$ cat src/rtl/spi_dac_pkg.sv
`timescale 1ns/1ps
`default_nettype none
// ============================================================================
// Module   : spi_dac_pkg
// Brief    : Shared frame layout and command codes for the spi_dac master and
//            the spi_dac_rx receiver model.
// Revision : 1.0 - initial release
// ============================================================================
package spi_dac_pkg;

    typedef enum logic [3:0] {
        CMD_WR_IN      = 4'h0,
        CMD_UPD        = 4'h1,
        CMD_WR_UPD_ALL = 4'h2,
        CMD_WR_UPD     = 4'h3,
        CMD_REF        = 4'h8
    } dac_cmd_e;

    localparam logic [3:0]  ADDR_ALL    = 4'hF;
    localparam int          FRAME_BITS  = 32;
    localparam int          CMD_LSB     = 24;
    localparam int          ADDR_LSB    = 20;
    localparam int          DATA_LSB    = 8;
    localparam int          REF_BIT     = 0;
    localparam logic [5:0]  CNT_MAX     = 6'd33;

    localparam logic [31:0] SETUP_WORD  = 32'h0800_0001;
    localparam logic [11:0] DATA_PREFIX = 12'h030;

endpackage
`default_nettype wire

$ cat src/rtl/spi_dac_rx_if.sv
`timescale 1ns/1ps
`default_nettype none
// ============================================================================
// Module   : spi_dac_rx_if
// Brief    : Three-wire SPI bus between the DAC master and the receiver.
// Revision : 1.0 - initial release
// ============================================================================
interface spi_dac_rx_if;
    logic cs;
    logic sclk;
    logic mosi;

    modport master (output cs, output sclk, output mosi);
    modport slave  (input  cs, input  sclk, input  mosi);
endinterface
`default_nettype wire

$ cat src/rtl/spi_in_sync.sv
`timescale 1ns/1ps
`default_nettype none
// ============================================================================
// Module   : spi_in_sync
// Brief    : Two-flop synchronizer for cs/sclk/mosi plus cs/sclk edge detect.
// Revision : 1.0 - initial release
// ============================================================================
module spi_in_sync (
    input  wire logic clk,
    input  wire logic rst,
    input  wire logic cs,
    input  wire logic sclk,
    input  wire logic mosi,
    output logic      cs_s,
    output logic      mosi_s,
    output logic      sclk_fall,
    output logic      cs_fall,
    output logic      cs_rise
);

    // Bit order in all vectors: [2]=cs, [1]=sclk, [0]=mosi; prev keeps cs/sclk only.
    logic [2:0] meta_q, meta_d;
    logic [2:0] sync_q, sync_d;
    logic [1:0] prev_q, prev_d;

    always_comb begin
        meta_d = {cs, sclk, mosi};
        sync_d = meta_q;
        prev_d = sync_q[2:1];
    end

    always_ff @(posedge clk) begin
        if (rst) begin
            meta_q <= '0;
            sync_q <= '0;
            prev_q <= '0;
        end else begin
            meta_q <= meta_d;
            sync_q <= sync_d;
            prev_q <= prev_d;
        end
    end

    assign cs_s      = sync_q[2];
    assign mosi_s    = sync_q[0];
    assign sclk_fall =  prev_q[0] & ~sync_q[1];
    assign cs_fall   =  prev_q[1] & ~sync_q[2];
    assign cs_rise   = ~prev_q[1] &  sync_q[2];

endmodule
`default_nettype wire

$ cat src/rtl/spi_dac_rx.sv
`timescale 1ns/1ps
`default_nettype none
// ============================================================================
// Module   : spi_dac_rx
// Brief    : Oversampling SPI receiver and register model of an 8-channel DAC.
// Revision : 1.0 - initial release
// ============================================================================
module spi_dac_rx
    import spi_dac_pkg::*;
#(
    parameter int NUM_CH = 8,
    parameter int DATA_W = 12
) (
    input  wire logic               clk100mhz,
    input  wire logic               rst,
    spi_dac_rx_if.slave             spi,
    output logic [NUM_CH*DATA_W-1:0] dac_codes,
    output logic                    ref_en,
    output logic [FRAME_BITS-1:0]   frame_word,
    output logic                    frame_valid,
    output logic                    frame_err,
    output logic                    cmd_err
);

    typedef enum logic [1:0] {
        WAIT_IDLE = 2'd0,
        IDLE      = 2'd1,
        SHIFT     = 2'd2,
        DECODE    = 2'd3
    } state_e;

    state_e                  state_q, state_d;
    logic [5:0]              cnt_q, cnt_d;
    logic [FRAME_BITS-1:0]   shift_q, shift_d;
    logic [FRAME_BITS-1:0]   frame_word_q, frame_word_d;
    logic [DATA_W-1:0]       in_q [NUM_CH];
    logic [DATA_W-1:0]       in_d [NUM_CH];
    logic [DATA_W-1:0]       dac_q[NUM_CH];
    logic [DATA_W-1:0]       dac_d[NUM_CH];
    logic                    ref_en_q, ref_en_d;
    logic                    frame_valid_q, frame_valid_d;
    logic                    frame_err_q, frame_err_d;
    logic                    cmd_err_q, cmd_err_d;

    logic                    w_cs_s, w_mosi_s, w_sclk_fall, w_cs_fall, w_cs_rise;
    logic [3:0]              w_cmd, w_addr;
    logic [DATA_W-1:0]       w_data;
    logic                    w_addr_ok;

    spi_in_sync u_sync (
        .clk       (clk100mhz),
        .rst       (rst),
        .cs        (spi.cs),
        .sclk      (spi.sclk),
        .mosi      (spi.mosi),
        .cs_s      (w_cs_s),
        .mosi_s    (w_mosi_s),
        .sclk_fall (w_sclk_fall),
        .cs_fall   (w_cs_fall),
        .cs_rise   (w_cs_rise)
    );

    assign w_cmd     = shift_q[CMD_LSB  +: 4];
    assign w_addr    = shift_q[ADDR_LSB +: 4];
    assign w_data    = shift_q[DATA_LSB +: DATA_W];
    assign w_addr_ok = (w_addr == ADDR_ALL) || (int'(w_addr) < NUM_CH);

    // cs_rise is tested before sclk_fall so a coincident edge is not counted.
    always_comb begin
        state_d = state_q;
        cnt_d   = cnt_q;
        shift_d = shift_q;
        case (state_q)
            WAIT_IDLE: if (w_cs_s) state_d = IDLE;
            IDLE: begin
                if (w_cs_fall) begin
                    cnt_d   = '0;
                    shift_d = '0;
                    state_d = SHIFT;
                end
            end
            SHIFT: begin
                if (w_cs_rise) begin
                    state_d = DECODE;
                end else if (w_sclk_fall) begin
                    shift_d = {shift_q[FRAME_BITS-2:0], w_mosi_s};
                    if (cnt_q != CNT_MAX) cnt_d = cnt_q + 6'd1;
                end
            end
            DECODE:  state_d = IDLE;
            default: state_d = WAIT_IDLE;
        endcase
    end

    always_comb begin
        in_d          = in_q;
        dac_d         = dac_q;
        ref_en_d      = ref_en_q;
        frame_word_d  = frame_word_q;
        frame_valid_d = 1'b0;
        frame_err_d   = 1'b0;
        cmd_err_d     = 1'b0;
        if (state_q == DECODE) begin
            if (cnt_q != 6'(FRAME_BITS)) begin
                frame_err_d = 1'b1;
            end else begin
                frame_word_d  = shift_q;
                frame_valid_d = 1'b1;
                case (w_cmd)
                    CMD_REF: ref_en_d = shift_q[REF_BIT];
                    CMD_WR_IN, CMD_UPD, CMD_WR_UPD_ALL, CMD_WR_UPD: begin
                        if (!w_addr_ok) begin
                            cmd_err_d = 1'b1;
                        end else begin
                            for (int n = 0; n < NUM_CH; n++) begin
                                if (w_addr == ADDR_ALL || w_addr == 4'(n)) begin
                                    if (w_cmd == CMD_UPD) dac_d[n] = in_q[n];
                                    else                  in_d[n]  = w_data;
                                    if (w_cmd == CMD_WR_UPD) dac_d[n] = w_data;
                                end
                            end
                            // Global update sees the freshly written input register.
                            if (w_cmd == CMD_WR_UPD_ALL) dac_d = in_d;
                        end
                    end
                    default: cmd_err_d = 1'b1;
                endcase
            end
        end
    end

    always_ff @(posedge clk100mhz) begin
        if (rst) begin
            state_q       <= WAIT_IDLE;
            cnt_q         <= '0;
            shift_q       <= '0;
            frame_word_q  <= '0;
            ref_en_q      <= 1'b0;
            frame_valid_q <= 1'b0;
            frame_err_q   <= 1'b0;
            cmd_err_q     <= 1'b0;
            for (int n = 0; n < NUM_CH; n++) begin
                in_q[n]  <= '0;
                dac_q[n] <= '0;
            end
        end else begin
            state_q       <= state_d;
            cnt_q         <= cnt_d;
            shift_q       <= shift_d;
            frame_word_q  <= frame_word_d;
            ref_en_q      <= ref_en_d;
            frame_valid_q <= frame_valid_d;
            frame_err_q   <= frame_err_d;
            cmd_err_q     <= cmd_err_d;
            in_q          <= in_d;
            dac_q         <= dac_d;
        end
    end

    for (genvar n = 0; n < NUM_CH; n++) begin : g_pack
        assign dac_codes[n*DATA_W +: DATA_W] = dac_q[n];
    end

    assign ref_en      = ref_en_q;
    assign frame_word  = frame_word_q;
    assign frame_valid = frame_valid_q;
    assign frame_err   = frame_err_q;
    assign cmd_err     = cmd_err_q;

endmodule
`default_nettype wire

$ cat src/flat_wrapper.sv
// flat-port wrapper written by rule: the top's interface ports become plain ports
module spi_dac_rx_flat import spi_dac_pkg::*;
#(
    parameter int NUM_CH = 8,
    parameter int DATA_W = 12
)
  (clk100mhz, rst, dac_codes, ref_en, frame_word, frame_valid, frame_err, cmd_err, spi_cs, spi_sclk, spi_mosi);
  spi_dac_rx_if spi_i ();
  input  wire logic clk100mhz;
  input  wire logic rst;
  output logic [NUM_CH*DATA_W-1:0] dac_codes;
  output logic ref_en;
  output logic [FRAME_BITS-1:0] frame_word;
  output logic frame_valid;
  output logic frame_err;
  output logic cmd_err;
  input wire logic [$bits(spi_i.cs)-1:0] spi_cs;
  input wire logic [$bits(spi_i.sclk)-1:0] spi_sclk;
  input wire logic [$bits(spi_i.mosi)-1:0] spi_mosi;
  assign spi_i.cs = spi_cs;
  assign spi_i.sclk = spi_sclk;
  assign spi_i.mosi = spi_mosi;
  spi_dac_rx #(.NUM_CH(NUM_CH), .DATA_W(DATA_W)) u_core (.clk100mhz(clk100mhz), .rst(rst), .spi(spi_i), .dac_codes(dac_codes), .ref_en(ref_en), .frame_word(frame_word), .frame_valid(frame_valid), .frame_err(frame_err), .cmd_err(cmd_err));
endmodule
$ cat config.mk
export PLATFORM = ihp-sg13g2
export DESIGN_NAME = spi_dac_rx_flat
export DESIGN_NICKNAME = d
export VERILOG_FILES = /design/src/rtl/spi_dac_pkg.sv /design/src/rtl/spi_dac_rx_if.sv /design/src/rtl/spi_in_sync.sv /design/src/rtl/spi_dac_rx.sv /design/src/flat_wrapper.sv
export SDC_FILE = /design/constraint.sdc
export NUM_CORES = 1
export LEC_CHECK = 0
export ABC_CLOCK_PERIOD_IN_PS = 1600
export BUFFER_PORTS_ARGS = -buffer_cell sg13g2_buf_2
export CAP_MARGIN = 20
export CORE_MARGIN = 20
export CORE_UTILIZATION = 30
export CTS_BUF_LIST = sg13g2_buf_4 sg13g2_buf_8 sg13g2_buf_16
export DETAILED_ROUTE_END_ITERATION = 7
export GPL_TIMING_DRIVEN = 0
export PLACE_DENSITY_LB_ADDON = 0.25
export SLEW_MARGIN = 20
export SYNTH_ARGS = -nofsm -noshare
export SYNTH_HDL_FRONTEND = slang
export SYNTH_SLANG_ARGS = --single-unit
$ cat constraint.sdc
create_clock -name clk100mhz -period 1.6 [get_ports clk100mhz]
set_clock_uncertainty 0.1 [all_clocks]
set_input_delay 0.24 -clock clk100mhz [delete_from_list [all_inputs] [get_ports clk100mhz]]
set_output_delay 0.24 -clock clk100mhz [all_outputs]
set_load 0.02 [all_outputs]
**Word-level counts from Yosys, hierarchy flattened**

Index checks and enable logic that the tools add are counted.

- Add/sub/neg operators: 1
- Magnitude comparators: 1
- Eq/ne operators: 23
- Multiplexer cells: 58
- Bitwise gates (word level): 8
- Reductions and logical operators: 39

Operator list:

| kind | number |
|---|---|
| $mux W12 | 40 |
| $mux W32 | 3 |
| $mux W96 | 1 |
| $pmux W32 S2 | 1 |
| $reduce_and A6 Y1 | 8 |
| $mux W6 | 4 |
| $reduce_bool A2 Y1 | 9 |
| $eq A4 B2 Y1 const B | 4 |
| $eq A4 B3 Y1 const B | 4 |
| $ne A6 B6 Y1 const B | 2 |
| $pmux W6 S2 | 1 |
| $ne A2 B2 Y1 const B | 5 |
| $logic_or A1 B1 Y1 | 9 |
| $eq A4 B1 Y1 const B | 2 |
| $eq A4 B4 Y1 const B | 2 |
| $logic_not A4 Y1 | 2 |
| $pmux W2 S4 | 1 |
| $reduce_and A4 Y1 | 2 |
| $add A6 B1 Y6 const B | 1 |
| $mux W2 | 3 |
| $reduce_and A3 Y1 | 2 |
| $not A1 Y1 | 5 |
| $reduce_and A5 Y1 | 1 |
| $eq A2 B2 Y1 const B | 2 |
| other kinds (12) | 16 |

- Bits in registers: 276
- Output and inout bits: 132
- Word-level logic and storage cells: 157

**Depth between registers and ports, before layout**

Gate-level depths: netlist (run 1).

- Depth in word-level cells: 5
- Mapped depth: 11

**Hierarchy**

A second synthesis (run 1) with hierarchy kept.

- Cells, all modules: 1,435
- Area, all modules: 24,476.1 um^2

Modules (own cells, without submodules):

| module | times used | cells an instance | area each (um^2) | sequential area each (um^2) |
|---|---|---|---|---|
| spi_dac_rx | 1 | 1,415 | 23,966.3 | 13,129.0 |
| spi_in_sync | 1 | 20 | 509.8 | 391.9 |

**Worst setup path before layout (run 1)**

No wires, ideal clock.

- Path kind: register to register
- Start: register u_core.cnt_q[1]
- End: register u_core.dac_q, in the netlist u_core.dac_codes[1]
- Setup time: 0.139 ns
- Arrival time: 1.228 ns
- Required time: 1.361 ns
- Slack: 0.133 ns
- Cell stages (with the launch flop): 9
- Buffers on the path: 3
- Period minus slack after synthesis: 1.467 ns
- Cells stage by stage: dfrbpq_1 or4_1 or3_1 buf_4 or3_1 buf_4 a21o_1 buf_4 a221oi_1

- Word-level cells in the longest chain between the ends: 3

Ends and longest elaborated chain:

| item | line | RTL |
|---|---|---|
| start: declaration | spi_dac_rx.sv:33 | `logic [5:0] cnt_q, cnt_d;` |
| start signal: assignment | spi_dac_rx.sv:148 | `cnt_q <= cnt_d;` |
| $ne A6 B6 Y1 | spi_dac_rx.sv:104 | `if (cnt_q != 6'(FRAME_BITS)) begin` |
| $not A1 Y1 (no source line) | n/a |  |
| $reduce_and A6 Y1 (no source line) | n/a |  |
| end signal: indexed assignment | spi_dac_rx.sv:144 | `dac_q[n] <= '0;` |
| end signal: assignment | spi_dac_rx.sv:156 | `dac_q <= dac_d;` |
| end: declaration | spi_dac_rx.sv:38 | `logic [DATA_W-1:0] dac_q[NUM_CH];` |

No other way between the ends.
A chain may end at the register's enable or synchronous reset.

**Worst setup path after layout (run 1)**

- Start: register u_core.cnt_q[1]
- End: register u_core.dac_q, in the netlist u_core.dac_codes[3]

Same word-level chain as after synthesis.

==> results.json, run 1 <==
{
  "grt-ovfl-total": 0,
  "drive_gt1_share_pct": 23.9,
  "required_ns": 1.62,
  "rsz0062_at_grt": "yes",
  "fin_nets": 2146,
  "syn_inst": 1488,
  "track_usage_pct": 8.13,
  "drt.antenna.violating_nets": 0,
  "p_int_uw": 13900,
  "die_area_sq_um": 107000,
  "power_frac_comb_pct": 1.4,
  "grt_max_degree": 9,
  "yosysSeqAreaShare_pct": 54.8,
  "layout_min_cycle_time_ns": 1.72,
  "hold_violations": 0,
  "die_h_um": 327,
  "synth_top_cells_by_count": "nand2_1, dfrbpq_1, a21oi_1, buf_1, o21ai_1",
  "clock_sinks": 276,
  "gp_congestion": 0.502,
  "slew_headroom_pct": 81.0,
  "timing.rr.end": "u_core.dac_codes[3]",
  "min_period_over_period_pct": 107,
  "areaGrowthSynthToFinish_pct": 37.0,
  "cts.clk_slew.worst_paths_ns": 0.02,
  "dp_slack_ns": -0.763,
  "synthesis.area_sq_um": 24700,
  "clock.fmax_mhz": 582,
  "dp_hpwl_um": 51300,
  "diodes": 0,
  "drt_iter0_drc": 637,
  "peakVddDrop_mv": 16.9,
  "p_sw_uw": 2420,
  "die_w_um": 327,
  "cts-root-buf": "buf_16",
  "final_core_util_pct": 41.6,
  "io_pins": 137,
  "metal3_usage_pct": 13.2,
  "cts_inserted_buffers": 44,
  "cts_buffer_depth": 3,
  "yosys_warnings": 1,
  "buffer_ports.inserted": 135,
  "post_synth.cell_area_avg_sq_um": 16.6,
  "seqPwrFrac_pct": 57.5,
  "routed_via_density": 5.64,
  "use_metal4_pct": 0.247,
  "worstPathArrival_ns": 1.74,
  "crit_end": "u_core.dac_codes[3]",
  "worstSetupPathType": "flop to flop",
  "cts_tree": "done",
  "drv_slew": 0,
  "reg2reg_from": "u_core.cnt_q[1]",
  "ys_seq_elements": 276,
  "worstMarginPinSlew_ns": 0.477,
  "critPathMaxFanout": 8,
  "switching_share_pct": 14.9,
  "p_leak_uw": 3.17,
  "drc": 0,
  "metal2_usage_pct": 19.8,
  "h-tree-depth": 3,
  "ys.flop_type": "dfrbpq_1",
  "worst_setup_path_end_kind": "flop",
  "grt_pass1_vias": 12400,
  "first_pass_iters": 5,
  "powerDensity_nw_per_um2": 482,
  "ys_types": 33,
  "rr_worst_depth": 9,
  "setup-violations-final": 121,
  "reg2reg_slack_ns": -0.12,
  "grt_pass1_wl_um": 97600,
  "startpoint_type": "flop",
  "cp-startpoint": "u_core.cnt_q[1]",
  "insertion_delay_ns": 0.27,
  "min_path_type": "flop to flop",
  "synthTopCellsByArea": "dfrbpq_1, nand2_1, a21oi_1, mux2_1, o21ai_1",
  "antenna_found_initial": 0,
  "drv_fanout": 0,
  "outcome": "complete, but fails checks",
  "timing.hold.ws_ns": 0.153,
  "fill_cells": 5014,
  "wl_per_cell_um": 31.6,
  "clkPwrFrac_pct": 41.1,
  "rows": 75,
  "n_tap_cell": 0,
  "synth_top_area_share_pct": 54.8,
  "yosys.cell_count.top_type": "nand2_1",
  "route.vias.total": 12100,
  "synth_top_cell_by_area": "dfrbpq_1",
  "grt.busiest_layer": "Metal2",
  "core-area_sq_um": 81200,
  "start_util_pct": 30.4,
  "drt-total-wl_um": 67800,
  "cap_violations": 0,
  "failed_checks": "setup timing",
  "finalWorstSetupSlack_ns": -0.118
}
logic make-up after synthesis:
kind of cell / synth area share [%]
AO/OA/AOI/OAI: 16.5
XOR/XNOR: 0.353
buffers and inverters: 7.16
flip-flops: 54.8
multiplexers: 3.83
other: 0.0294
AND/OR/NAND/NOR: 17.3
per-stage QoR:
stage | area, sq um | instances | total power (uW) | setup TNS [ns]
finish | 33800 | 2145 | 16300 | -5.98
global placement | 27900 | 1898 | 9620 | -15.07
floorplan | 26700 | 1763 | 9560 | 0
detailed placement | 28800 | 2019 | 9640 | -102.63
global route | 33800 | 2145 | 16600 | -20.34
CTS | 32900 | 2128 | 16300 | -7.41
repair_timing:
item / CTS / global route
setup buffers: 71 / 34
gates cloned: 0 / 0
endpoints found under the setup margin: 243 / 239
gates resized for setup: 241 / 153
hold endpoints to repair: 3 / 0
pin swaps: 66 / 72
hold buffers: 3 / 0
how the worst min path moves through the flow:
stage | start | endpoint | slack [ns] | cells past startpoint
finish | u_core.u_sync.meta_q[0] | u_core.u_sync.sync_q[0] | 0.15 | 1
global route | u_core.u_sync.meta_q[1] | u_core.u_sync.sync_q[1] | 0.16 | 1
CTS | u_core.u_sync.meta_q[0] | u_core.u_sync.sync_q[0] | 0.15 | 1
detailed placement | u_core.u_sync.meta_q[0] | u_core.u_sync.sync_q[0] | 0.15 | 1
global placement | u_core.u_sync.meta_q[0] | u_core.u_sync.sync_q[0] | 0.15 | 1
floorplan | u_core.u_sync.meta_q[0] | u_core.u_sync.sync_q[0] | 0.15 | 1
critical path: stages, from the launching register on:
cell	delay, ns
dfrbpq_2	0.18
or4_1	0.21
or3_1	0.20
buf_8	0.11
or3_1	0.20
buf_16	0.11
a21o_1	0.14
buf_8	0.10
buf_16	0.08
a221oi_1	0.15
flip-flops by register name (all words and copies together), names as in the netlist:
| name | count |
|---|---|
| u_core.u_sync.sync_q | 3 |
| u_core.shift_q | 32 |
| u_core.u_sync.meta_q | 3 |
| u_core.frame_err | 1 |
| u_core.frame_valid | 1 |
| u_core.u_sync.prev_q | 2 |
| u_core.in_q | 96 |
| u_core.frame_word | 32 |
| u_core.state_q | 2 |
| u_core.ref_en | 1 |
| u_core.dac_codes | 96 |
| u_core.cmd_err | 1 |
| u_core.cnt_q | 6 |
power by group through the flow:
stage / sequential [uW] / combinational (uW) / clock, uW
global placement: 9440 / 181 / 0
detailed placement: 9440 / 205 / 0
CTS: 9360 / 210 / 6740
floorplan: 9440 / 127 / 0
global route: 9360 / 257 / 7010
finish: 9360 / 226 / 6690
cell type report:
class                      count  area (sq um)  area share [%]
inverter                      49           269           0.795
sequential                   276         13500            40.1
tie                          276          2000            5.93
buffer                       146          1520            4.49
timing repair buffer         355          4320            12.8
clock inverter                 1          10.9          0.0322
clock buffer                  49          2220            6.58
multi-input combinational    993          9910            29.3
routing by layer:
layer | up-vias | routed length, um
Metal1 | 6258 | -
Metal2 | 5576 | 35400
Metal3 | 272 | 30100
Metal4 | 0 | 2280
Metal5 | - | 0
layout by cell type, fill, tap and decap left out, drive strengths merged:
master | synthesis | layout
a21o | 42 | 42
a21oi | 215 | 215
a221oi | 21 | 21
a22oi | 38 | 38
and2 | 6 | 6
and3 | 4 | 4
buf | 169 | 547
dfrbpq | 276 | 276
dlygate4sd3 | 0 | 3
inv | 49 | 50
mux2 | 52 | 52
nand2 | 372 | 372
nand2b | 7 | 7
nand3 | 12 | 12
nand3b | 1 | 1
nand4 | 2 | 2
nor2 | 30 | 30
nor2b | 46 | 46
nor3 | 3 | 3
nor4 | 9 | 9
o21ai | 97 | 97
or2 | 5 | 5
or3 | 17 | 17
or4 | 8 | 8
tiehi | 1 | 276
xnor2 | 6 | 6
Note: power is estimated with default switching activity, not from simulation.
==> run 2, diff against run 1 <==
ABC_CLOCK_PERIOD_IN_PS = 2100   (was 1600)
RECOVER_POWER = 100   (was unset)
clock period = 2.1 ns   (was 1.6 ns; I/O delays follow)
==> run 2 against run 1 <==
Net effect: the run now ends clean; clock power down 24%; final cell count down 3.4%; utilization down 3.6 points; worst setup slack better by 0.23 ns; highest routed layer is now Metal5; register-to-register slack better by 0.23 ns; non-clock buffer count down 74; die area unchanged; routed wire length down 3.1%; fmax down 14%; first-iteration DRC count up 5.0%; largest cell class unchanged; cell area down 8.8%.
==> results.json, run 2 (synthesized netlist as in run 1, its figures left out) <==
{
  "outcome": "completed",
  "die_w_um": 327,
  "slowest_delay_ns": 0.22,
  "path_buf_inv": 8,
  "fill_cells": 5256,
  "io_pins": 137,
  "drv_fanout": 0,
  "cts_tree": "done",
  "setup-violations-final": 0,
  "cap_violations": 0,
  "path_cells": "buf_8 -> buf_2 -> and3_1 -> buf_4 -> o21ai_1 -> buf_4 -> buf_4 -> buf_2 -> nor4_2 -> buf_1 -> buf_2 -> nand2_1 -> a21oi_1",
  "buffer_ports.inserted": 135,
  "clock_sinks": 276,
  "grt_max_degree": 9,
  "worstMarginPinSlew_ns": 0.456,
  "required_ns": 2.14,
  "slew_headroom_pct": 81.8,
  "rr_worst_depth": 13,
  "dp_slack_ns": -0.263,
  "track_usage_pct": 7.99,
  "rows": 75,
  "worstPathArrival_ns": 2.03,
  "drv_slew": 0,
  "insertion_delay_ns": 0.27,
  "layout_min_cycle_time_ns": 1.99,
  "h-tree-depth": 3,
  "n_tap_cell": 0,
  "finalWorstSetupSlack_ns": 0.112,
  "routed_via_density": 5.67,
  "fin_nets": 2072,
  "cts_buffer_depth": 3,
  "antenna_found_initial": 0,
  "first_pass_iters": 4,
  "min_path_type": "input port to flop",
  "peakVddDrop_mv": 8.14,
  "dp_hpwl_um": 51300,
  "metal3_usage_pct": 13.1,
  "critPathMaxFanout": 8,
  "min_period_over_period_pct": 94.7,
  "multi_input_area_sq_um": 9380,
  "cts_hold_buf": 0,
  "cts.clk_slew.worst_paths_ns": 0.03,
  "diodes": 0,
  "grt_pass1_wl_um": 95600,
  "wl_per_cell_um": 31.7,
  "route.vias.total": 11700,
  "startpoint_type": "flop",
  "cp-startpoint": "u_core.shift_q[21]",
  "min-delay-start": "spi_cs",
  "core-area_sq_um": 81200,
  "timing.rr.end": "u_core.in_q[69]",
  "clock.fmax_mhz": 503,
  "drt_iter0_drc": 669,
  "drive_gt1_share_pct": 7.34,
  "regArea_sq_um": 13500,
  "drc": 0,
  "cts_inserted_buffers": 44,
  "most-common-layout-cells": "nand2_1, buf_1, dfrbpq_1, tiehi, a21oi_1",
  "hold_violations": 0,
  "metal2_usage_pct": 19.3,
  "worst_setup_path_end_kind": "flop",
  "cp_num_cells": 13,
  "powerDensity_nw_per_um2": 401,
  "crit_end": "u_core.in_q[69]",
  "die_h_um": 327,
  "worstSetupPathType": "flop to flop",
  "die_area_sq_um": 107000,
  "drt.antenna.violating_nets": 0,
  "gp_congestion": 0.502,
  "areaGrowthSynthToFinish_pct": 25.0,
  "final_core_util_pct": 38.0,
  "final_common_cell": "nand2_1",
  "use_metal4_pct": 0.195,
  "grt_pass1_vias": 12200,
  "cts-root-buf": "buf_16",
  "reg2reg_slack_ns": 0.11,
  "drt-total-wl_um": 65700,
  "p_leak_uw": 3.27,
  "grt-ovfl-total": 0,
  "reg2reg_from": "u_core.shift_q[21]",
  "crit_family": "buffers and inverters",
  "grt.busiest_layer": "Metal2",
  "start_util_pct": 30.4,
  "cp_slowest_cell": "nor4_2"
}
## run 2: worst min path at each step
stage                         endpoint  slack, ns  cells past startpoint
6_report       u_core.u_sync.meta_q[2]        0.1                      2
5_1_grt        u_core.u_sync.meta_q[1]       0.04                      2
4_1_cts        u_core.u_sync.meta_q[2]       0.05                      2
3_5_place_dp   u_core.u_sync.sync_q[0]       0.15                      1
3_3_place_gp   u_core.u_sync.sync_q[0]       0.15                      1
2_1_floorplan  u_core.u_sync.sync_q[0]       0.15                      1
## run 2: cell type report
cell class	count	share of cell area, %
Tie cell	276	6.50
Buffer	169	4.81
Clock buffer	49	7.21
Multi-Input combinational cell	993	30.4
Clock inverter	1	0.0353
Sequential cell	276	43.8
Timing Repair Buffer	258	6.32
Inverter	49	0.865
## run 2: metal layers
metal	vias up	share of wire [%]	routed length, um
Metal4	5	3.0	1970
Metal2	5403	51	33800
Metal3	246	46	29900
Metal1	6089	-	-
Metal5	-	0.011	7
## run 2: worst register-to-register path, stage by stage (launching register included)
cell and delay [ns]:
dfrbpq_1 0.18, buf_8 0.08, buf_2 0.12, and3_1 0.14, buf_4 0.11, o21ai_1 0.06
buf_4 0.11, buf_4 0.09, buf_2 0.14, nor4_2 0.22, buf_1 0.17, buf_2 0.17
nand2_1 0.08, a21oi_1 0.08
## run 2: what timing repair did
| item | 4_1_cts | 5_1_grt |
|---|---|---|
| pin swaps | 1 | 1 |
| endpoints found under the setup margin | 114 | 113 |
| setup buffers | 1 | 1 |
| cloned | 0 | 0 |
| gates resized for setup | 9 | 24 |
## run 2: power breakdown
part | total, uW | switching (uW) | internal, uW
Clock | 5090 | 1690 | 3400
Combinational | 162 | 138 | 23.8
Sequential | 7130 | 1.52 | 7130
Total | 12400 | 1830 | 10600
## run 2: stage by stage
| stage | hold WS, ns | std cells | instance area (sq um) | power (uW) | TNS (ns) |
|---|---|---|---|---|---|
| global route | 0.0411 | 2071 | 30800 | 12700 | -0.0213 |
| global placement | 0.149 | 1898 | 27900 | 7330 | 0 |
| floorplan | 0.146 | 1763 | 26700 | 7290 | 0 |
| finish | 0.0982 | 2071 | 30800 | 12400 | 0 |
| CTS | 0.0481 | 2070 | 31000 | 12400 | 0 |
| detailed placement | 0.148 | 2019 | 28800 | 7350 | -9.18 |
==> run 3, diff against run 2 <==
SYNTH_HIERARCHICAL = 1   (was unset)
==> run 3 against run 2 <==
Net effect: combinational power rose by 2%; sequential share of layout area rose by 0.42 points; area after synthesis fell by 0.77%; final cell count fell by 2.5%; cell area fell by 0.95%; global-route usage fell by 0.13 points; non-clock buffer count fell by 7; critical endpoint is now u_core/dac_codes[39].
==> results.json, run 3 <==
{
  "yosys_warnings": 5,
  "synth_top_cells_by_count": "nand2_1, dfrbpq_1, a21oi_1, nor2_1, buf_1",
  "min_path_type": "input port to flop",
  "diodes": 0,
  "p_sw_uw": 1840,
  "synth_top_cell_by_area": "dfrbpq_1",
  "grt_max_degree": 9,
  "ys_seq_elements": 276,
  "synthXorXnorAreaFrac_pct": 0.297,
  "die_h_um": 326,
  "gp_congestion": 0.500,
  "ys.flop_type": "dfrbpq_1",
  "critPathMaxFanout": 8,
  "routed_via_density": 5.71,
  "drc": 0,
  "cts_buffer_depth": 3,
  "worst_setup_path_end_kind": "flop",
  "most-common-layout-cells": "buf_1, nand2_1, dfrbpq_1, tiehi, a21oi_1",
  "cts_tree": "done",
  "p_leak_uw": 3.21,
  "track_usage_pct": 7.87,
  "drt.antenna.violating_nets": 0,
  "crit_family": "simple AND/OR/NAND/NOR gates",
  "worstMarginPinSlew_ns": 0.466,
  "rows": 74,
  "worstPathArrival_ns": 2.03,
  "die_w_um": 326,
  "worstSetupPathType": "flop to flop",
  "ys_types": 36,
  "synth_top_area_share_pct": 55.2,
  "clkPwrFrac_pct": 41.1,
  "core-area_sq_um": 79800,
  "slowest_delay_ns": 0.22,
  "drv_slew": 0,
  "muxShareOfSynthArea_pct": 3.63,
  "grt-ovfl-total": 0,
  "h-tree-depth": 3,
  "grt_pass1_vias": 12100,
  "synth_comb_area_leader": "simple AND/OR/NAND/NOR gates",
  "n_tap_cell": 0,
  "p_int_uw": 10600,
  "startpoint_type": "flop",
  "cts-root-buf": "buf_16",
  "cts_hold_buf": 0,
  "areaGrowthSynthToFinish_pct": 24.8,
  "clock_sinks": 276,
  "switching_share_pct": 14.8,
  "cts.clk_slew.worst_paths_ns": 0.03,
  "io_pins": 137,
  "dp_hpwl_um": 50300,
  "yosysSeqAreaShare_pct": 55.2,
  "regArea_sq_um": 13500,
  "peakVddDrop_mv": 5.85,
  "yosys.area_share.simple_pct": 19.0,
  "path_cells": "or4_1 -> buf_4 -> or4_1 -> buf_4 -> nor2_2 -> buf_8 -> buf_2 -> and3_1 -> buf_8 -> buf_2 -> a21o_1",
  "setup-violations-final": 0,
  "buffer_ports.inserted": 136,
  "die_area_sq_um": 106000,
  "drv_fanout": 0,
  "rsz0062_at_grt": "no",
  "grt_pass1_wl_um": 93800,
  "synthTopCellsByArea": "dfrbpq_1, nand2_1, a21oi_1, mux2_1, a221oi_1",
  "hold_violations": 0,
  "cap_violations": 0,
  "fill_cells": 5103,
  "cp_slowest_cell": "dfrbpq_1",
  "design_power_total_uw": 12400,
  "insertion_delay_ns": 0.27,
  "yosys.cell_count.top_type": "nand2_1",
  "fin_nets": 2021,
  "multi_input_area_sq_um": 9150,
  "start_util_pct": 30.7,
  "first_pass_iters": 5,
  "required_ns": 2.15,
  "synthesis.area_sq_um": 24500,
  "drt_iter0_drc": 621,
  "syn_inst": 1435,
  "layout_min_cycle_time_ns": 1.98,
  "cts_inserted_buffers": 44,
  "antenna_found_initial": 0,
  "post_synth.cell_area_avg_sq_um": 17.1,
  "power_frac_comb_pct": 1.3,
  "route.vias.total": 11500,
  "seqPwrFrac_pct": 57.6,
  "synth-compound-area-share_pct": 14.5,
  "timing.hold.ws_ns": 0.0704,
  "wl_per_cell_um": 31.8,
  "drt-total-wl_um": 64300,
  "slew_headroom_pct": 81.4,
  "drive_gt1_share_pct": 6.93,
  "clock.fmax_mhz": 505,
  "powerDensity_nw_per_um2": 406,
  "final_common_cell": "buf_1",
  "outcome": "completed",
  "path_buf_inv": 6,
  "min_period_over_period_pct": 94.3
}
-- run 3: changes by cell type in the layout (fill, tap and decap cells not counted), sizes merged, moves of 19 or more --
cell	before	now
nor3	3	56
nor2	30	102
nor2b	46	14
a221oi	21	51
nand2	372	339
inv	50	31
a22oi	38	4
o21ai	97	34
-- run 3: power by group through the flow --
stage / Clock, uW / Combinational [uW] / Sequential, uW
global route: 5340 / 192 / 7130
CTS: 5150 / 161 / 7130
detailed placement: 0 / 161 / 7190
floorplan: 0 / 95.6 / 7190
finish: 5090 / 166 / 7130
global placement: 0 / 140 / 7190
-- run 3: timing repair --
| action | in CTS | in global routing |
|---|---|---|
| setup endpoints to repair | 21 | 37 |
| gates resized for setup | 2 | 6 |
| setup buffers | 1 | 6 |
| pin swaps | 2 | 3 |
-- run 3: final cells by class --
type / count / area share [%]
tie cells: 276 / 6.56
clock inverters: 1 / 0.0356
repair buffers: 261 / 6.27
multi-input cells: 968 / 30.0
plain buffers: 159 / 5.07
flip-flops and latches: 276 / 44.3
clock buffers: 49 / 7.28
inverters: 30 / 0.552
-- run 3: worst register-to-register path: stages, from the launching register on --
cell and delay, ns:
dfrbpq_1 0.22, or4_1 0.22, buf_4 0.09, or4_1 0.20
buf_4 0.10, nor2_2 0.12, buf_8 0.11, buf_2 0.14
and3_1 0.22, buf_8 0.11, buf_2 0.12, a21o_1 0.12
-- run 3: per-layer routing --
| metal | wire length, um | GRT usage (%) | vias to the layer above |
|---|---|---|---|
| Metal5 | 17 | 0 | - |
| Metal1 | - | - | 5972 |
| Metal4 | 2270 | 0.319 | 2 |
| Metal3 | 31700 | 14.0 | 242 |
| Metal2 | 30300 | 17.5 | 5318 |
-- run 3: worst paths after layout --
check                                        startpoint                 endpoint  slack, ns  depth (start not counted)
worst max-delay path                    u_core/cnt_q[1]     u_core/dac_codes[39]       0.12                         11
worst min-delay path                                rst  u_core/u_sync/prev_q[1]       0.07                          2
worst max register to register          u_core/cnt_q[1]     u_core/dac_codes[39]       0.12                         11
worst min register to register  u_core/u_sync/meta_q[2]  u_core/u_sync/sync_q[2]       0.16                          1
-- run 3: cell families after synthesis --
logic type | after synthesis
flip-flops | 276
buffers and inverters | 189
multiplexers | 49
XOR/XNOR | 5
AO/OA/AOI/OAI | 344
other | 2
AND/OR/NAND/NOR | 570
-- run 3: metrics by stage --
stage | cell area, sq um | cells | utilization [%] | worst slack [ns] | TNS, ns
floorplan | 26500 | 1709 | - | 0.618 | 0
global placement | 27700 | 1845 | 34.7 | -0.0398 | -0.304
detailed placement | 28600 | 1963 | 35.8 | -0.420 | -11.11
CTS | 30800 | 2014 | 38.6 | 0.00124 | 0
global route | 30500 | 2020 | 38.3 | 0.0114 | 0
finish | 30500 | 2020 | 38.3 | 0.120 | 0
